$ cat config.mk
export PLATFORM = ihp-sg13g2
export DESIGN_NAME = keypad_event_ctrl
export DESIGN_NICKNAME = d
export VERILOG_FILES = /design/src/rtl/keypad_pkg.sv /design/src/rtl/evt_fifo.sv /design/src/rtl/keypad_event_ctrl.sv
export SDC_FILE = /design/constraint.sdc
export NUM_CORES = 1
export LEC_CHECK = 0
export BUFFER_PORTS_ARGS = -buffer_cell sg13g2_buf_1
export CORE_AREA = 17 17 177 180
export CTS_CLUSTER_DIAMETER = 60
export CTS_CLUSTER_SIZE = 8
export DETAILED_ROUTE_END_ITERATION = 16
export DIE_AREA = 0 0 194 197
export PLACE_DENSITY = 0.49
export SLEW_MARGIN = 20
export SYNTH_ARGS = -nofsm -noshare
export SYNTH_HDL_FRONTEND = slang
export SYNTH_SLANG_ARGS = --single-unit
$ cat constraint.sdc
create_clock -name clk -period 3.2 [get_ports clk]
set_input_delay 0.64 -clock clk [delete_from_list [all_inputs] [get_ports clk]]
set_output_delay 0.64 -clock clk [all_outputs]
set_load 0.05 [all_outputs]
$ cat src/rtl/keypad_pkg.sv
// Shared constants and types for the keypad event controller.
// Event records are {type, key}; state encoding for the key FSM.
package keypad_pkg;

  localparam int EVT_W = 6;

  localparam logic [1:0] EVT_NONE    = 2'b00;
  localparam logic [1:0] EVT_PRESS   = 2'b01;
  localparam logic [1:0] EVT_REPEAT  = 2'b10;
  localparam logic [1:0] EVT_RELEASE = 2'b11;

  typedef enum logic [1:0] {
    S_IDLE,
    S_HELD,
    S_REPEAT,
    S_SWITCH
  } kp_state_t;

  typedef struct packed {
    logic [1:0] typ;
    logic [3:0] key;
  } kp_evt_t;

endpackage

$ cat src/rtl/evt_fifo.sv
// Small synchronous event FIFO with async reset.
// Head data reads as zero when empty; drop flags a rejected push.
module evt_fifo #(
  parameter int WIDTH = 6,
  parameter int DEPTH = 4
) (
  input  logic                     clk,
  input  logic                     reset,
  input  logic                     push,
  input  logic                     pop,
  input  logic [WIDTH-1:0]         wdata,
  output logic [WIDTH-1:0]         rdata,
  output logic [$clog2(DEPTH):0]   count,
  output logic                     empty,
  output logic                     drop
);

  localparam int AW = $clog2(DEPTH);

  logic [WIDTH-1:0] mem [DEPTH];
  logic [AW-1:0]    rd_ptr;
  logic [AW-1:0]    wr_ptr;
  logic             full;
  logic             do_pop;
  logic             do_push;

  assign empty   = (count == '0);
  assign full    = (count == (AW+1)'(DEPTH));
  assign do_pop  = pop & ~empty;
  // A full FIFO still accepts a push when the head leaves in the same cycle
  assign do_push = push & (~full | do_pop);
  assign drop    = push & full & ~do_pop;
  assign rdata   = empty ? '0 : mem[rd_ptr];

  always_ff @(posedge clk) begin
    if (do_push) mem[wr_ptr] <= wdata;
  end

  always_ff @(posedge clk or posedge reset) begin
    if (reset) begin
      rd_ptr <= '0;
      wr_ptr <= '0;
      count  <= '0;
    end else begin
      if (do_push) wr_ptr <= wr_ptr + 1'b1;
      if (do_pop)  rd_ptr <= rd_ptr + 1'b1;
      unique case ({do_push, do_pop})
        2'b10:   count <= count + 1'b1;
        2'b01:   count <= count - 1'b1;
        default: count <= count;
      endcase
    end
  end

endmodule

$ cat src/rtl/keypad_event_ctrl.sv
// Turns debounced keypad scanner samples into PRESS/REPEAT/RELEASE
// events, queued for the playback FSM through a valid/ready FIFO.
module keypad_event_ctrl
  import keypad_pkg::*;
#(
  parameter int TICK_DIV       = 256,
  parameter int DEBOUNCE_TICKS = 4,
  parameter int REPEAT_DELAY   = 2000,
  parameter int REPEAT_RATE    = 500,
  parameter int FIFO_DEPTH     = 4
) (
  input  logic                          clk,
  input  logic                          reset,
  input  logic [3:0]                    key_val,
  input  logic                          key_down,
  input  logic                          repeat_en,
  output logic                          evt_valid,
  input  logic                          evt_ready,
  output logic [1:0]                    evt_type,
  output logic [3:0]                    evt_key,
  output logic [$clog2(FIFO_DEPTH):0]   fifo_count,
  output logic                          overflow,
  input  logic                          clr_ovf
);

  localparam int TW   = $clog2(TICK_DIV);
  localparam int DW   = $clog2(DEBOUNCE_TICKS + 1);
  localparam int RMAX = (REPEAT_DELAY > REPEAT_RATE) ? REPEAT_DELAY : REPEAT_RATE;
  localparam int RW   = $clog2(RMAX + 1);

  localparam logic [TW-1:0] TICK_LAST = TW'(TICK_DIV - 1);
  localparam logic [DW-1:0] DB_LAST   = DW'(DEBOUNCE_TICKS - 1);
  localparam logic [RW-1:0] DLY_LAST  = RW'(REPEAT_DELAY - 1);
  localparam logic [RW-1:0] RATE_LAST = RW'(REPEAT_RATE - 1);

  logic [TW-1:0]    tick_cnt;
  logic             tick;
  logic [4:0]       cur;
  logic [4:0]       sample;
  logic [DW-1:0]    db_cnt;
  logic [DW-1:0]    db_next;
  logic             stable;
  logic             leave;

  kp_state_t        state, state_n;
  logic [3:0]       held_key, key_n;
  logic [RW-1:0]    rep_cnt, rep_n;
  logic             push;
  kp_evt_t          push_evt;
  kp_evt_t          head;
  logic [EVT_W-1:0] head_raw;
  logic             empty;
  logic             drop;

  assign tick = (tick_cnt == TICK_LAST);
  assign cur  = {key_down, key_val};

  always_ff @(posedge clk or posedge reset) begin
    if (reset) tick_cnt <= '0;
    else       tick_cnt <= tick ? '0 : tick_cnt + 1'b1;
  end

  // Counter saturates at the stable threshold, so a long hold stays stable
  assign db_next = (cur != sample) ? '0 :
                   (db_cnt == DB_LAST) ? db_cnt : db_cnt + 1'b1;
  assign stable  = (db_next == DB_LAST);
  assign leave   = stable & (~cur[4] | (cur[3:0] != held_key));

  always_ff @(posedge clk or posedge reset) begin
    if (reset) begin
      sample <= '0;
      db_cnt <= '0;
    end else if (tick) begin
      sample <= cur;
      db_cnt <= db_next;
    end
  end

  always_comb begin
    state_n  = state;
    key_n    = held_key;
    rep_n    = rep_cnt;
    push     = 1'b0;
    push_evt = '{typ: EVT_NONE, key: 4'h0};
    if (tick) begin
      unique case (state)
        S_IDLE: begin
          if (stable & cur[4]) begin
            push     = 1'b1;
            push_evt = '{typ: EVT_PRESS, key: cur[3:0]};
            key_n    = cur[3:0];
            rep_n    = '0;
            state_n  = S_HELD;
          end
        end
        S_HELD, S_REPEAT: begin
          if (leave) begin
            push     = 1'b1;
            push_evt = '{typ: EVT_RELEASE, key: held_key};
            // held_key already names the incoming key while in SWITCH
            if (cur[4]) key_n = cur[3:0];
            state_n  = cur[4] ? S_SWITCH : S_IDLE;
          end else if (state == S_HELD) begin
            if (rep_cnt != DLY_LAST) begin
              rep_n = rep_cnt + 1'b1;
            end else if (repeat_en) begin
              push     = 1'b1;
              push_evt = '{typ: EVT_REPEAT, key: held_key};
              rep_n    = '0;
              state_n  = S_REPEAT;
            end
          end else if (!repeat_en) begin
            rep_n   = '0;
            state_n = S_HELD;
          end else if (rep_cnt == RATE_LAST) begin
            push     = 1'b1;
            push_evt = '{typ: EVT_REPEAT, key: held_key};
            rep_n    = '0;
          end else begin
            rep_n = rep_cnt + 1'b1;
          end
        end
        S_SWITCH: begin
          push     = 1'b1;
          push_evt = '{typ: EVT_PRESS, key: held_key};
          rep_n    = '0;
          state_n  = S_HELD;
        end
        default: state_n = S_IDLE;
      endcase
    end
  end

  always_ff @(posedge clk or posedge reset) begin
    if (reset) begin
      state    <= S_IDLE;
      held_key <= '0;
      rep_cnt  <= '0;
    end else begin
      state    <= state_n;
      held_key <= key_n;
      rep_cnt  <= rep_n;
    end
  end

  evt_fifo #(
    .WIDTH (EVT_W),
    .DEPTH (FIFO_DEPTH)
  ) u_fifo (
    .clk   (clk),
    .reset (reset),
    .push  (push),
    .pop   (evt_ready),
    .wdata (push_evt),
    .rdata (head_raw),
    .count (fifo_count),
    .empty (empty),
    .drop  (drop)
  );

  assign head      = kp_evt_t'(head_raw);
  assign evt_valid = ~empty;
  assign evt_type  = head.typ;
  assign evt_key   = head.key;

  always_ff @(posedge clk or posedge reset) begin
    if (reset)        overflow <= 1'b0;
    else if (drop)    overflow <= 1'b1;
    else if (clr_ovf) overflow <= 1'b0;
  end

endmodule

; ---- Word level (Yosys, flattened, before mapping)
; Memory sizes are Yosys's and may differ from the RTL's.
; Index checks and enable logic that the tools add are counted.
[op_classes]
eq_ne = 21
n_reduce_logical = 9
muxes = 47
addsub = 7
bitwise_logic = 12
[op_table]
columns = operator, count
row1 = 2-to-1 mux 11 bit, 7
row2 = 2-to-1 mux 6 bit, 8
row3 = case mux 11 bit (3 select lines), 1
row4 = case mux 6 bit (3 select lines), 1
row5 = "!= test 4 bit, second input constant", 4
row6 = 2-to-1 mux 2 bit, 7
row7 = 2-to-1 mux 1 bit, 12
row8 = 2-to-1 mux 4 bit, 3
row9 = "adder 11 x 1 -> 11 bit, second input constant", 1
row10 = "equality test 11 x 9 -> 1 bit, second input constant", 1
row11 = "!= test 11 bit, second input constant", 1
row12 = AND reduction 5 bit, 2
row13 = "adder 8 x 1 -> 8 bit, second input constant", 1
row14 = "equality test 8 bit, second input constant", 1
row15 = 2-to-1 mux 8 bit, 1
row16 = "!= test 2 bit, second input constant", 4
row17 = case mux 4 bit (2 select lines), 1
row18 = "adder 3 x 1 -> 3 bit, second input constant", 2
row19 = AND 1 bit, 6
row20 = "equality test 2 bit, second input constant", 3
row21 = "equality test 3 x 2 -> 1 bit, second input constant", 2
row22 = 2-to-1 mux 3 bit, 2
row23 = case mux 2 bit (3 select lines), 1
row24 = case mux 3 bit (2 select lines), 1
row25 = 15 further kinds, 23
[totals]
regBits = 41
output_inout_bits = 11
word_cells = 107
ram_bits = 24
memories = 1
input_bits = 10
[mem_list]
columns = memory, depth, width, rd, rd_ports_with_merged_regs, write_ports, line_no
row1 = u_fifo.mem, 4, 6, 1, 0, 1, evt_fifo.sv:20  ; logic [WIDTH-1:0] mem [DEPTH];

; ---- Logic depth before layout (Yosys ltp)
; Gate-level depths: netlist of run 1.
[logic_depth]
word_depth = 11
mapped_depth = 11
ltp_nobuf = 8

; ---- Cells and area by module
; From an unflattened synthesis of run 1, not the netlist that was laid out.
[unflattened]
hier_cells = 360
hier_area_um2 = 6493.6
[modules_own_cells]
columns = mod, instances, seq_area_each_um2, cells_per_inst, area_per_inst_um2
row1 = keypad_event_ctrl, 1, 1665.6, 240, 3681.3
row2 = evt_fifo, 1, 1518.7, 120, 2812.3

; ---- Least setup slack after synthesis of run 1
; OpenSTA, ideal clock, no wires.
[synth_timing]
kind = input -> register
start = input key_val[1]
end = memory u_fifo.mem[1][0]
t_required_ns = 3.082
path_slack_ns = 1.286
stages = 9
arrival_ns = 1.796
setup_time_ns = 0.118
n_path_buf = 1
cell_sequence = xor2_1 nor4_2 nor2b_2 a21o_1 o21ai_1 nand2b_2 or3_1 buf_4 mux2_1
[synth_via]
elab_chain_cells = 10
elab_cells_between_ends = 18
classes_between = eq/ne (3) / mux (11) / bitwise (4)
[synth_lines]
columns = element, line_no
row1 = start: declaration, keypad_event_ctrl.sv:14  ; input logic [3:0] key_val,
row2 = != test 5 bit, keypad_event_ctrl.sv:64  ; assign db_next = (cur != sample) ? '0 :
row3 = 2-to-1 mux 3 bit, keypad_event_ctrl.sv:64
row4 = equality test 3 x 2 -> 1 bit, keypad_event_ctrl.sv:66  ; assign stable = (db_next == DB_LAST);
row5 = "AND 1 bit, on equally long branches", "keypad_event_ctrl.sv:67, keypad_event_ctrl.sv:88"
row6 = "2-to-1 mux 1 bit, on equally long branches", "keypad_event_ctrl.sv:97, keypad_event_ctrl.sv:88"
row7 = case mux 1 bit (3 select lines), keypad_event_ctrl.sv:86  ; unique case (state)
row8 = 2-to-1 mux 1 bit, keypad_event_ctrl.sv:85  ; if (tick) begin
row9 = AND 1 bit, evt_fifo.sv:31  ; assign do_push = push & (~full | do_pop);
row10 = 2-to-1 mux 1 bit, evt_fifo.sv:36  ; if (do_push) mem[wr_ptr] <= wdata;
row11 = 2-to-1 mux 1 bit (not written as such), evt_fifo.sv:36
row12 = end: declaration, evt_fifo.sv:20
; Several ways; a longest one is shown, not always the timed one.

; ---- Worst setup path after layout of run 1
[layout_timing]
start = input key_val[1]
end = memory u_fifo.mem[2][4]
; Same word-level chain as after synthesis.

==> impl_table.tex, run 1 <==
\begin{tabular}{lr}
\hline
Metric & Value \\
\hline
\multicolumn{2}{l}{\textbf{Setup path}} \\
\quad Launch point of the worst reg-to-reg path & tick\_cnt[0] \\
\quad Critical path start-end classification & primary input to register \\
\quad Worst reg2reg path endpoint & u\_fifo.mem[2][4] \\
\quad Critical path capture point & u\_fifo.mem[2][4] \\
\quad R2R Setup Slk & about 1100 ps \\
\quad Largest stage delay, worst path & between 500 and 600 ps \\
\quad Endpoint required time on the critical path & roughly 3400 ps \\
\quad Critical Path Start Type & primary input \\
\quad Largest fanout on the critical path & 8 \\
\quad Worst path slowest cell & nand4\_1 \\
\quad Critical path cell sequence & buf\_1 -> xor2\_1 -> nor4\_2 -> nor2b\_2 -> a21o\_1 -> o21ai\_1 -> inv\_2 -> nand4\_1 -> mux2\_1 \\
\quad Launch point of the critical path & key\_val[1] \\
\quad Endpoint kind of the worst setup timing path & register \\
\quad CP Data Arrival Time & about 2400 ps \\
\quad Cell count of the worst reg-to-reg path & 8 \\
\multicolumn{2}{l}{\textbf{Final layout}} \\
\quad Ant diodes & 0 \\
\quad Area added between synthesis and finish & 17.62\% \\
\quad Final-stage net count & 416 \\
\quad Fraction of layout cells with a size suffix above 1 & 5.489\% \\
\quad Number of inserted filler cells in the final layout & $\sim$1700 \\
\quad Utilization after layout & 29.25\% \\
\multicolumn{2}{l}{\textbf{Die}} \\
\quad Floorplan die area & 38220 sq um \\
\quad Well tap count & 0 \\
\quad Floorplan core area & between 20000 and 30000 sq um \\
\quad Total I/O pin count & 21 \\
\quad FP Rows & 42 \\
\quad Horizontal die dimension & 194 microns \\
\quad Die Y-Extent & approximately 200 microns \\
\quad Starting utilization of the core area & 24.87\% \\
\multicolumn{2}{l}{\textbf{Synth}} \\
\quad Syn Area/Cell & 18.35 sq um \\
\quad Area share of xor/xnor cells in the synthesized design & 4.383\% \\
\quad Main synth FF type & dfrbpq\_1 \\
\quad Post-synthesis mux area share & 13.15\% \\
\quad Count of unique library cells instantiated by Yosys & 35 \\
\quad Leading cell type by number of instances after synthesis & dfrbpq\_1 \\
\quad Complex-gate fraction of the synthesized area & 8.561\% \\
\quad Number of warnings printed during yosys synthesis & 1 \\
\quad Cell accounting for the most synthesized area & dfrbpq\_1 \\
\quad Basic-gate share of the synthesized area counting and, or, nand and nor cells & 19.78\% \\
\quad Main area contributors after synthesis & dfrbpq\_1 (51\%), mux2\_1 (9.5\%), o21ai\_1 (4.8\%) \\
\quad Share of Yosys cell area claimed by the top area cell type & 50.61\% \\
\quad Commonest cells in the netlist & dfrbpq\_1 (65), mux2\_1 (33), o21ai\_1 (33), nand2\_1 (24), nor2\_1 (23) \\
\quad Combinational family with the most area after synthesis & simple AND/OR/NAND/NOR gates \\
\quad Mapped Area & between 6000 and 7000 sq um \\
\quad Count of state elements after synthesis & 65 \\
\quad Sequential area share after synthesis & 50.61\% \\
\quad Instance count of the mapped netlist & 343 \\
\multicolumn{2}{l}{\textbf{STA}} \\
\quad Relative slew slack & 76.27\% \\
\quad Sum of negative setup slack & 0 ps \\
\quad Slew Viols, Final & 0 \\
\quad Fmax & approximately 450 MHz \\
\quad Hold Worst Slack & 278.1 ps \\
\quad Period utilisation layout & 69.94\% \\
\quad Hold Fails Final Rpt & 0 \\
\quad Pins over their fanout limit & 1 \\
\quad Setup-violating endpoint count in the final report & 0 \\
\quad RSZ-0062 raised after global routing & no \\
\quad Clock skew & 16.04 ps \\
\quad Min Tclk post-route & $\sim$2200 ps \\
\quad Actual transition at the worst max-transition pin & slightly below 600 ps \\
\quad Least setup slack across all paths after layout & between 900 and 1000 ps \\
\multicolumn{2}{l}{\textbf{Detailed routing}} \\
\quad Count of antenna-violating nets left after detailed routing & 0 \\
\quad Detailed-route wire length per cell & 24.78 microns \\
\quad Total number of vias & about 2600 \\
\quad Post-route DRC & 0 \\
\quad Number of search-and-repair iterations in the first detailed-routing pass & 4 \\
\quad Number of DRC markers in iteration 0 & 120 \\
\quad Number of vias per cell after detailed routing & 6.143 \\
\quad Overall routed net length & 10380 microns \\
\multicolumn{2}{l}{\textbf{Clocking}} \\
\quad Clock root cell & buf\_8 \\
\quad Clock Latency Late Sink & approximately 300 ps \\
\quad Number of CTS-inserted buffers & 17 \\
\quad Post\_cts resized & 0 \\
\quad CTS tree & done \\
\quad Number of buffers between clock root and the deepest sink & 2 \\
\quad Total setup buffers inserted after CTS & 0 \\
\quad Clock-pin slew reported for the worst setup and hold paths after clock tree synthesis & approximately 30 ps \\
\quad Number of clock sinks & 65 \\
\quad Maximum level of the CTS H-tree & 4 \\
\quad Cts hold-fix bufs & 0 \\
\multicolumn{2}{l}{\textbf{Status}} \\
\quad Violated checks & fanout limit \\
\quad Status & finished with violations \\
\multicolumn{2}{l}{\textbf{Placement}} \\
\quad Pre-CTS setup slack & approximately 640 ps \\
\quad RD Place Congestion & around 0.44 \\
\quad DP Wirelength & between 7000 and 8000 microns \\
\quad Number of port buffers & 20 \\
\multicolumn{2}{l}{\textbf{Power and ir drop}} \\
\quad Overall power & around 2.2 mW \\
\quad Leakage Power & 1156 nW \\
\quad Worst ir drop on vdd & 4034 uV \\
\quad Pwr dens & 298.2 nW/um\^{}2 \\
\multicolumn{2}{l}{\textbf{Worst hold path}} \\
\quad Type of the tightest min-delay check & register to register \\
\quad Source of the worst hold timing path & tick\_cnt[7] \\
\multicolumn{2}{l}{\textbf{Global route}} \\
\quad Overall track demand over capacity in global routing & roughly 3.8\% \\
\quad First-pass GRT wire length & 16880 microns \\
\quad Maximum number of pins on one net before global-route repair & 17 \\
\quad Total congestion overflow & 0 \\
\quad Via count of the first global-routing pass & 2670 \\
\quad Initial antenna violation count & 0 \\
\multicolumn{2}{l}{\textbf{Run}} \\
\quad Max-capacitance violation count & 0 \\
\hline
\end{tabular}
cell type report:
class	instances	area [sq um]	area share, %
Clock inverter	15	81.65	1.103
Timing Repair Buffer	34	246.8	3.334
Multi-Input combinational cell	250	2887	39.00
Tie cell	24	174.2	2.354
Clock buffer	17	749.3	10.13
Sequential cell	65	3184	43.03
Inverter	14	78.02	1.054
layout by cell type, fill, tap and decap left out:
cell and count:
nand4_1 5, or2_1 6, tiehi 24, nand2b_2 1, xnor2_1 9, and2_1 9
dfrbpq_1 65, a21oi_2 1, nor2b_2 1, nor4_1 5, nand2_1 24, nor4_2 2
nor2_1 23, mux2_1 33, nand3b_1 4, or4_1 1, a21o_1 3, a22oi_1 5
mux4_1 6, inv_1 28, or3_1 2, and3_1 3, nor3_1 5, buf_8 1
xor2_1 10, and4_1 1, o21ai_1 33, buf_16 16, a221oi_1 1, a21oi_1 13
nand3_1 21, buf_1 34, inv_2 1, nand2b_1 13, nor2b_1 10
critical path: cells and delay by family:
family | cells | cell delay (ps)
AND/OR/NAND/NOR | 3 | 930
AO/OA/AOI/OAI | 2 | 290
multiplexers | 1 | 250
buffers and inverters | 2 | 160
XOR/XNOR | 1 | 130
stage by stage:
step	cells	instance area, sq um
final	419	7401
after floorplan	366	6459
after detailed placement	387	6570
after global routing	419	7401
after global placement	387	6570
after CTS	419	7401
where the power goes:
group          internal [mW]  switching (mW)
clock                  0.761           0.310
sequential              1.09         0.00592
combinational         0.0126          0.0239
total                   1.87           0.340
per-layer routing:
layer	GRT usage, %	wire length [microns]	up-vias
Metal5	0	0	-
Metal4	0.05693	175	0
Metal3	6.303	4653	41
Metal2	9.313	5553	1155
Metal1	-	-	1378
worst min path at each step:
| stage | to | depth (start not counted) |
|---|---|---|
| 2_1_floorplan | tick_cnt[4] | 1 |
| 3_3_place_gp | tick_cnt[4] | 1 |
| 3_5_place_dp | tick_cnt[4] | 1 |
| 4_1_cts | tick_cnt[4] | 1 |
| 5_1_grt | tick_cnt[4] | 1 |
| 6_report | tick_cnt[7] | 1 |
kinds of logic after synthesis:
logic type                count (synthesis)
AOI/OAI and AO/OA                        56
xor gates and xnor gates                 19
other                                     1
muxes                                    39
and+or+nand+nor                         136
DFF                                      65
buffers and inverters                    27
sequential cells by signal, indices dropped and copies added, names as in the netlist:
| name | cells |
|---|---|
| rep_cnt | 11 |
| overflow | 1 |
| sample | 5 |
| held_key | 4 |
| u_fifo.mem | 24 |
| u_fifo.rd_ptr | 2 |
| tick_cnt | 8 |
| db_cnt | 3 |
| state | 2 |
| u_fifo.wr_ptr | 2 |
| u_fifo.count | 3 |
Note: power is estimated with default switching activity, not from simulation.
==> inputs of run 2 (changes only) <==
--- a/config.mk
+++ b/config.mk
@@ -5,13 +5,14 @@
 export SDC_FILE = /design/constraint.sdc
 export NUM_CORES = 1
 export LEC_CHECK = 0
+export ABC_AREA = 1
 export BUFFER_PORTS_ARGS = -buffer_cell sg13g2_buf_1
-export CORE_AREA = 17 17 177 180
+export CORE_AREA = 17 17 175 178
 export CTS_CLUSTER_DIAMETER = 60
 export CTS_CLUSTER_SIZE = 8
 export DETAILED_ROUTE_END_ITERATION = 16
-export DIE_AREA = 0 0 194 197
-export PLACE_DENSITY = 0.49
+export DIE_AREA = 0 0 192 195
+export PLACE_DENSITY = 0.51
 export SLEW_MARGIN = 20
 export SYNTH_ARGS = -nofsm -noshare
 export SYNTH_HDL_FRONTEND = slang
==> constraint.sdc (replaced) <==
create_clock -name clk -period 2 [get_ports clk]
set_input_delay 0.4 -clock clk [delete_from_list [all_inputs] [get_ports clk]]
set_output_delay 0.4 -clock clk [all_outputs]
set_load 0.05 [all_outputs]
==> run 2 against run 1 <==
The run still ends with fanout limit unresolved. Combinational power grew to 16 times the previous value. Cell count rose by 26%. Sequential power rose by 62%. Design area grew 1.5%. Power is 85% higher. Worst setup slack got worse by 720 ps. Via count rose by 10%. Worst hold slack worse by 1.8 ps. Core utilization grew 0.80 points. Die area shrank 2.0%. Critical path depth up 4. First-iteration DRC count up 23%. Largest power group unchanged.
==> impl_table.tex, run 2 <==
\begin{tabular}{lr}
\hline
Metric & Value \\
\hline
\multicolumn{2}{l}{\textbf{Power and ir drop}} \\
\quad Pwr dens & 543.7 nW/um\^{}2 (+82\%) \\
\quad Overall power & 4.084 mW (+85\%) \\
\quad Worst ir drop on vdd & 8733 uV (+120\%) \\
\quad Leakage Power & 1128 nW (-2.4\%) \\
\multicolumn{2}{l}{\textbf{Synth}} \\
\quad Instance count of the mapped netlist & 422 (+23\%) \\
\quad Number of warnings printed during yosys synthesis & 1 (unchanged) \\
\quad Cell accounting for the most synthesized area & dfrbpq\_1 \\
\quad Main area contributors after synthesis & dfrbpq\_1 (52\%), nand2\_1 (8.7\%), o21ai\_1 (7.4\%) \\
\quad Count of state elements after synthesis & 65 (unchanged) \\
\quad Share of Yosys cell area claimed by the top area cell type & 51.79\% (+1.2 points) \\
\quad Leading cell type by number of instances after synthesis & nand2\_1 \\
\quad Syn Area/Cell & 14.57 sq um (-21\%) \\
\quad Mapped Area & 6149 sq um (-2.3\%) \\
\quad Sequential area share after synthesis & 51.79\% (+1.2 points) \\
\quad Main synth FF type & dfrbpq\_1 \\
\quad Commonest cells in the netlist & nand2\_1 (74), inv\_1 (66), dfrbpq\_1 (65), o21ai\_1 (50), nor2\_1 (47) \\
\quad Count of unique library cells instantiated by Yosys & 24 (-31\%) \\
\multicolumn{2}{l}{\textbf{Die}} \\
\quad Die Y-Extent & 195 microns (-1.0\%) \\
\quad Well tap count & 0 (unchanged) \\
\quad Floorplan die area & 37440 sq um (-2.0\%) \\
\quad Starting utilization of the core area & 24.60\% (-0.27 points) \\
\quad Total I/O pin count & 21 (unchanged) \\
\quad FP Rows & 42 (unchanged) \\
\quad Floorplan core area & 25000 sq um (-1.2\%) \\
\quad Horizontal die dimension & 192 microns (-1.0\%) \\
\multicolumn{2}{l}{\textbf{STA}} \\
\quad Actual transition at the worst max-transition pin & 272.7 ps (-322.3 ps) \\
\quad Clock skew & 6.399 ps (-9.636 ps) \\
\quad Hold Fails Final Rpt & 0 (unchanged) \\
\quad Hold Worst Slack & 276.2 ps (-1.828 ps) \\
\quad Fmax & about 570 MHz \\
\quad Min Tclk post-route & around 1800 ps \\
\quad Pins over their fanout limit & 1 (unchanged) \\
\quad Slew Viols, Final & 0 (unchanged) \\
\quad Relative slew slack & 89.12\% (+13 points) \\
\quad Sum of negative setup slack & 0 ps (unchanged) \\
\quad Period utilisation layout & 88.12\% \\
\quad Setup-violating endpoint count in the final report & 0 (unchanged) \\
\quad RSZ-0062 raised after global routing & no \\
\multicolumn{2}{l}{\textbf{Final layout}} \\
\quad Area added between synthesis and finish & 22.16\% \\
\quad Number of flip-flops in the largest register & 24 (unchanged) \\
\quad Fraction of layout cells with a size suffix above 1 & 6.831\% (+1.3 points) \\
\quad Ant diodes & 0 (unchanged) \\
\quad Final-stage net count & 524 (+26\%) \\
\quad Registers with the most flip-flops & u\_fifo.mem (24), rep\_cnt (11), tick\_cnt (8) \\
\quad Most flop-heavy register & u\_fifo.mem \\
\quad Commonest non-fill, non-tap cells in the layout & inv\_1 (81), nand2\_1 (73), dfrbpq\_1 (65) \\
\quad Most frequent standard cell in the layout excluding fill and tap cells & inv\_1 \\
\multicolumn{2}{l}{\textbf{Global route}} \\
\quad Total congestion overflow & 0 (unchanged) \\
\quad Maximum number of pins on one net before global-route repair & 17 (unchanged) \\
\quad Overall track demand over capacity in global routing & 4.135\% (+0.29 points) \\
\quad Initial antenna violation count & 0 (unchanged) \\
\quad First-pass GRT wire length & 17680 microns (+4.7\%) \\
\quad Via count of the first global-routing pass & 2882 (+7.9\%) \\
\multicolumn{2}{l}{\textbf{Clocking}} \\
\quad Number of CTS-inserted buffers & 17 (unchanged) \\
\quad CTS tree & done \\
\quad Clock root cell & buf\_8 \\
\quad Maximum level of the CTS H-tree & 4 (unchanged) \\
\quad Number of clock sinks & 65 (unchanged) \\
\quad Clock-pin slew reported for the worst setup and hold paths after clock tree synthesis & 30 ps (about the same) \\
\quad Number of buffers between clock root and the deepest sink & 2 (unchanged) \\
\quad Clock Latency Late Sink & 290 ps (about the same) \\
\quad Cts hold-fix bufs & 0 (unchanged) \\
\multicolumn{2}{l}{\textbf{Setup path}} \\
\quad Endpoint required time on the critical path & 2150 ps (-1220 ps) \\
\quad Critical Path Start Type & register \\
\quad CP Data Arrival Time & 1910 ps (-500 ps) \\
\quad Critical path cell sequence & nand2\_2 -> nor2\_1 -> nand3\_1 -> nand2\_1 -> nand3\_1 -> nand2\_1 -> nand3\_1 -> nand2\_2 -> nand2\_2 -> buf\_1 -> nor3\_2 -> nand2\_1 -> o21ai\_1 \\
\quad Largest fanout on the critical path & 8 (unchanged) \\
\quad Worst path slowest cell & dfrbpq\_1 \\
\quad Endpoint kind of the worst setup timing path & register \\
\quad Critical path start-end classification & register to register \\
\quad Buffering stage count on the worst path with inverters included & 1 (-1) \\
\quad CP delay by family, top & simple AND/OR/NAND/NOR gates \\
\quad Largest stage delay, worst path & 210 ps (-300 ps) \\
\multicolumn{2}{l}{\textbf{Detailed routing}} \\
\quad Number of DRC markers in iteration 0 & 147 (+23\%) \\
\quad Count of antenna-violating nets left after detailed routing & 0 (unchanged) \\
\quad Number of vias per cell after detailed routing & 5.389 (-12\%) \\
\quad Number of search-and-repair iterations in the first detailed-routing pass & 4 (unchanged) \\
\quad Total number of vias & 2840 (+10\%) \\
\quad Overall routed net length & 10860 microns (+4.6\%) \\
\quad Detailed-route wire length per cell & 20.61 microns (-17\%) \\
\quad Post-route DRC & 0 (unchanged) \\
\multicolumn{2}{l}{\textbf{Run}} \\
\quad Max-capacitance violation count & 0 (unchanged) \\
\multicolumn{2}{l}{\textbf{Status}} \\
\quad Status & finished with violations \\
\quad Violated checks & fanout limit \\
\multicolumn{2}{l}{\textbf{Placement}} \\
\quad DP Wirelength & 8406 microns (+9.4\%) \\
\quad Number of port buffers & 20 (unchanged) \\
\quad RD Place Congestion & 0.4463 (+0.95\%) \\
\multicolumn{2}{l}{\textbf{Worst hold path}} \\
\quad Type of the tightest min-delay check & register to register \\
\hline
\end{tabular}
## run 2: kinds of logic after synthesis
| family | count (synthesis) | share of synthesized area (%) |
|---|---|---|
| buffers and inverters | 72 | 6.610 |
| AND/OR/NAND/NOR | 174 | 23.40 |
| other | 1 | 0.1180 |
| XOR/XNOR | 19 | 4.485 |
| flip-flops | 65 | 51.79 |
| AO/OA/AOI/OAI | 91 | 13.60 |
## run 2: report_power, final
part           internal (mW)  switching, mW
Clock                   1.22          0.491
Sequential              1.74         0.0456
Combinational          0.146          0.445
## run 2: routing by layer
metal / vias to the layer above / global-route usage (%) / routed length (microns)
Metal5: - / 0 / 7
Metal4: 2 / 0.02322 / 172
Metal2: 1221 / 10.52 / 6147
Metal3: 41 / 6.397 / 4534
Metal1: 1576 / - / -
## run 2: metrics by stage
step | util (%) | area [sq um] | worst slack (ps) | instances
5_1_grt | 30.05 | 7512 | 22.32 | 527
6_report | 30.05 | 7512 | 237.6 | 527
3_3_place_gp | 26.48 | 6619 | 61.18 | 487
3_5_place_dp | 26.48 | 6619 | 2.519 | 487
2_1_floorplan | - | 6316 | 202.6 | 445
4_1_cts | 29.81 | 7450 | 98.08 | 519
## run 2: cell type report
| cell class | instances | area [sq um] |
|---|---|---|
| fillers | 1695 | 17480 |
| flip-flops and latches | 65 | 3184 |
| multi-input cells | 284 | 2555 |
| clock buffers | 17 | 749.3 |
| repair buffers | 55 | 401.0 |
| inverters | 67 | 366.5 |
| tie cells | 24 | 174.2 |
| clock inverters | 15 | 81.65 |
## run 2: what timing repair did
| action | CTS | global route |
|---|---|---|
| setup endpoints to repair | 0 | 18 |
| gates resized for setup | 0 | 1 |
| setup buffers | 0 | 8 |
## run 2: worst paths after layout
kind / startpoint / endpoint / cells past startpoint / slack (ps)
max in group asynchronous: reset / sample[3] / 4 / 1090
max: rep_cnt[0] / u_fifo.mem[2][4] / 13 / 240
max reg2reg: rep_cnt[0] / u_fifo.mem[2][4] / 13 / 240
min: tick_cnt[7] / tick_cnt[7] / 1 / 280
min in group asynchronous: reset / tick_cnt[2] / 2 / 420
min reg2reg: tick_cnt[7] / tick_cnt[7] / 1 / 280
==> inputs of run 3 (changes only) <==
--- a/config.mk
+++ b/config.mk
@@ -7,12 +7,12 @@
 export LEC_CHECK = 0
 export ABC_AREA = 1
 export BUFFER_PORTS_ARGS = -buffer_cell sg13g2_buf_1
-export CORE_AREA = 17 17 175 178
+export CORE_AREA = 17 17 125 128
 export CTS_CLUSTER_DIAMETER = 60
 export CTS_CLUSTER_SIZE = 8
 export DETAILED_ROUTE_END_ITERATION = 16
-export DIE_AREA = 0 0 192 195
-export PLACE_DENSITY = 0.51
+export DIE_AREA = 0 0 142 145
+export PLACE_DENSITY = 0.86
 export SLEW_MARGIN = 20
 export SYNTH_ARGS = -nofsm -noshare
 export SYNTH_HDL_FRONTEND = slang
==> run 3 against run 2 <==
The flow still finishes with violations (fanout limit). Clock skew is 4.0 ps lower. Worst hold slack worse by 62 ps. Register-to-register slack worse by 30 ps. Global-route usage is 3.0 points higher. Wire length is 6.5% lower. Cell count is 2.5% lower. Largest cell class unchanged.
==> impl_table.tex, run 3 (synthesis results as in run 2) <==
\begin{tabular}{lr}
\hline
Metric & Value \\
\hline
\multicolumn{2}{l}{\textbf{Final layout}} \\
\quad Commonest non-fill, non-tap cells in the layout & inv\_1 (81), nand2\_1 (74), dfrbpq\_1 (65) \\
\quad Number of inserted filler cells in the final layout & 593 (-65\%) \\
\quad Utilization after layout & 62.01\% (+32 points) \\
\quad Area added between synthesis and finish & 14.75\% \\
\quad Register cell area after layout & 3184 sq um (unchanged) \\
\quad Final-stage net count & 511 (-2.5\%) \\
\quad Number of flip-flops in the largest register & 24 (unchanged) \\
\quad Most frequent standard cell in the layout excluding fill and tap cells & inv\_1 \\
\quad Fraction of layout cells with a size suffix above 1 & 6.809\% (-0.022 points) \\
\quad Most flop-heavy register & u\_fifo.mem \\
\quad Registers with the most flip-flops & u\_fifo.mem (24), rep\_cnt (11), tick\_cnt (8) \\
\quad Footprint of the multi-input gates & 2551 sq um (-0.14\%) \\
\quad Ant diodes & 0 (unchanged) \\
\multicolumn{2}{l}{\textbf{Global route}} \\
\quad Total congestion overflow & 0 (unchanged) \\
\quad Maximum number of pins on one net before global-route repair & 17 (unchanged) \\
\quad Overall track demand over capacity in global routing & 7.090\% (+3.0 points) \\
\quad Initial antenna violation count & 0 (unchanged) \\
\quad First-pass GRT wire length & 16640 microns (-5.9\%) \\
\quad Via count of the first global-routing pass & 2782 (-3.5\%) \\
\multicolumn{2}{l}{\textbf{STA}} \\
\quad Period utilisation layout & 89.86\% (+1.7 points) \\
\quad Setup-violating endpoint count in the final report & 0 (unchanged) \\
\quad Sum of negative setup slack & 0 ps (unchanged) \\
\quad Hold Fails Final Rpt & 0 (unchanged) \\
\quad RSZ-0062 raised after global routing & no \\
\quad Min Tclk post-route & 1797 ps (+34.87 ps) \\
\quad Pins over their fanout limit & 1 (unchanged) \\
\quad Clock skew & 2.375 ps (-4.025 ps) \\
\quad Slew Viols, Final & 0 (unchanged) \\
\quad Fmax & 556.4 MHz (-1.9\%) \\
\quad Relative slew slack & 88.09\% (-1.0 points) \\
\quad Actual transition at the worst max-transition pin & 298.6 ps (+25.87 ps) \\
\multicolumn{2}{l}{\textbf{Die}} \\
\quad Floorplan die area & 20590 sq um (-45\%) \\
\quad Starting utilization of the core area & 54.03\% (+29 points) \\
\quad Horizontal die dimension & 142 microns (-26\%) \\
\quad Die Y-Extent & 145 microns (-26\%) \\
\quad Floorplan core area & 11380 sq um (-54\%) \\
\quad Well tap count & 0 (unchanged) \\
\quad Total I/O pin count & 21 (unchanged) \\
\quad FP Rows & 28 (-33\%) \\
\multicolumn{2}{l}{\textbf{Detailed routing}} \\
\quad Total number of vias & 2906 (+2.3\%) \\
\quad Routed length on Metal3 & 3955 microns (-13\%) \\
\quad Highest metal used & Metal4 \\
\quad Number of vias per cell after detailed routing & 5.654 (+4.9\%) \\
\quad Overall routed net length & 10160 microns (-6.5\%) \\
\quad WL Metal4 & 314 microns (+83\%) \\
\quad Number of DRC markers in iteration 0 & 184 (+25\%) \\
\quad Detailed-route wire length per cell & 19.76 microns (-4.1\%) \\
\quad Routed length on Metal2 & 5887 microns (-4.2\%) \\
\quad Post-route DRC & 0 (unchanged) \\
\quad Number of search-and-repair iterations in the first detailed-routing pass & 4 (unchanged) \\
\quad Count of antenna-violating nets left after detailed routing & 0 (unchanged) \\
\multicolumn{2}{l}{\textbf{Placement}} \\
\quad RD Place Congestion & 0.4536 (+1.6\%) \\
\quad Number of port buffers & 20 (unchanged) \\
\quad DP Wirelength & 7893 microns (-6.1\%) \\
\multicolumn{2}{l}{\textbf{Clocking}} \\
\quad Clock Latency Late Sink & 330 ps (+40 ps) \\
\quad Cts hold-fix bufs & 0 (unchanged) \\
\quad Number of clock sinks & 65 (unchanged) \\
\quad Number of buffers between clock root and the deepest sink & 2 (unchanged) \\
\quad Clock-pin slew reported for the worst setup and hold paths after clock tree synthesis & 30 ps (about the same) \\
\quad Total setup buffers inserted after CTS & 0 (unchanged) \\
\quad Clock root cell & buf\_4 \\
\quad Maximum level of the CTS H-tree & 4 (unchanged) \\
\quad Number of CTS-inserted buffers & 17 (unchanged) \\
\quad CTS tree & done \\
\quad Post\_cts resized & 0 (unchanged) \\
\multicolumn{2}{l}{\textbf{Power and ir drop}} \\
\quad Worst ir drop on vdd & 9318 uV (+6.7\%) \\
\quad Leakage Power & 307.4 nW (-73\%) \\
\quad Pwr dens & 480.9 nW/um\^{}2 (-12\%) \\
\multicolumn{2}{l}{\textbf{Worst hold path}} \\
\quad Type of the tightest min-delay check & primary input to register \\
\multicolumn{2}{l}{\textbf{Status}} \\
\quad Violated checks & fanout limit \\
\quad Status & finished with violations \\
\multicolumn{2}{l}{\textbf{Setup path}} \\
\quad Critical path start-end classification & register to register \\
\quad CP Data Arrival Time & 2000 ps (+90 ps) \\
\quad Largest fanout on the critical path & 8 (unchanged) \\
\quad Endpoint required time on the critical path & 2200 ps (+50 ps) \\
\quad Endpoint kind of the worst setup timing path & register \\
\quad Critical Path Start Type & register \\
\multicolumn{2}{l}{\textbf{Run}} \\
\quad Max-capacitance violation count & 0 (unchanged) \\
\hline
\end{tabular}
run 3: cell count changes in the layout (fill, tap and decap cells not counted):
cell | before | now
buf_16 | 16 | 0
buf_8 | 1 | 16
buf_1 | 54 | 41
buf_4 | 0 | 1
nand2_1 | 73 | 74
nand2_2 | 6 | 5
run 3: final cells by class:
cell class                      count  area share [%]
Sequential cell                    65           45.13
Timing Repair Buffer               42           4.346
Multi-Input combinational cell    284           36.15
Inverter                           67           5.194
Tie cell                           24           2.469
Clock inverter                     15           1.157
Clock buffer                       17           5.554
run 3: per-layer routing:
metal   GRT usage [%]  vias to the layer above
Metal5              0                        -
Metal4        0.06529                        0
Metal3          10.08                       70
Metal2          19.11                     1292
Metal1              -                     1544
run 3: stage by stage:
stage | instance area (sq um) | setup slack, ps | cells | power, mW | hold slack [ps]
3_3_place_gp | 6583 | 115.5 | 482 | 2.372 | 269.3
2_1_floorplan | 6316 | 202.6 | 445 | 2.233 | 259.5
6_report | 7056 | 202.7 | 514 | 3.394 | 214.7
3_5_place_dp | 6583 | 38.07 | 482 | 2.399 | 282.0
4_1_cts | 7056 | 199.6 | 514 | 3.419 | 202.5
5_1_grt | 7056 | 35.26 | 514 | 3.545 | 191.0
run 3: report_power, final:
part           switching [mW]  internal, mW
sequential             0.0421          1.74
combinational           0.462         0.146
clock                   0.384         0.625
total                   0.887          2.51
run 3: worst max-delay path: stages, from the launching register on:
cell and delay (ps):
dfrbpq_1 210, nand3_1 170, nor2b_2 110, nand2_2 80, nor2b_2 90, nand2_2 80
nor2b_2 100, nand3_1 140, nand2_2 80, nand2_2 150, buf_1 150, nor3_2 170
nand2_1 90, o21ai_1 50
run 3: final timing paths:
check / from / end / slack (ps) / cells after the start
setup / recovery: tick_cnt[0] / u_fifo.mem[2][2] / 200 / 13
hold / removal: clr_ovf / overflow / 210 / 2
setup reg to reg: tick_cnt[0] / u_fifo.mem[2][2] / 200 / 13
hold reg to reg: tick_cnt[5] / tick_cnt[5] / 280 / 1
max in group asynchronous: reset / u_fifo.wr_ptr[0] / 1110 / 4
min in group asynchronous: reset / rep_cnt[8] / 360 / 2
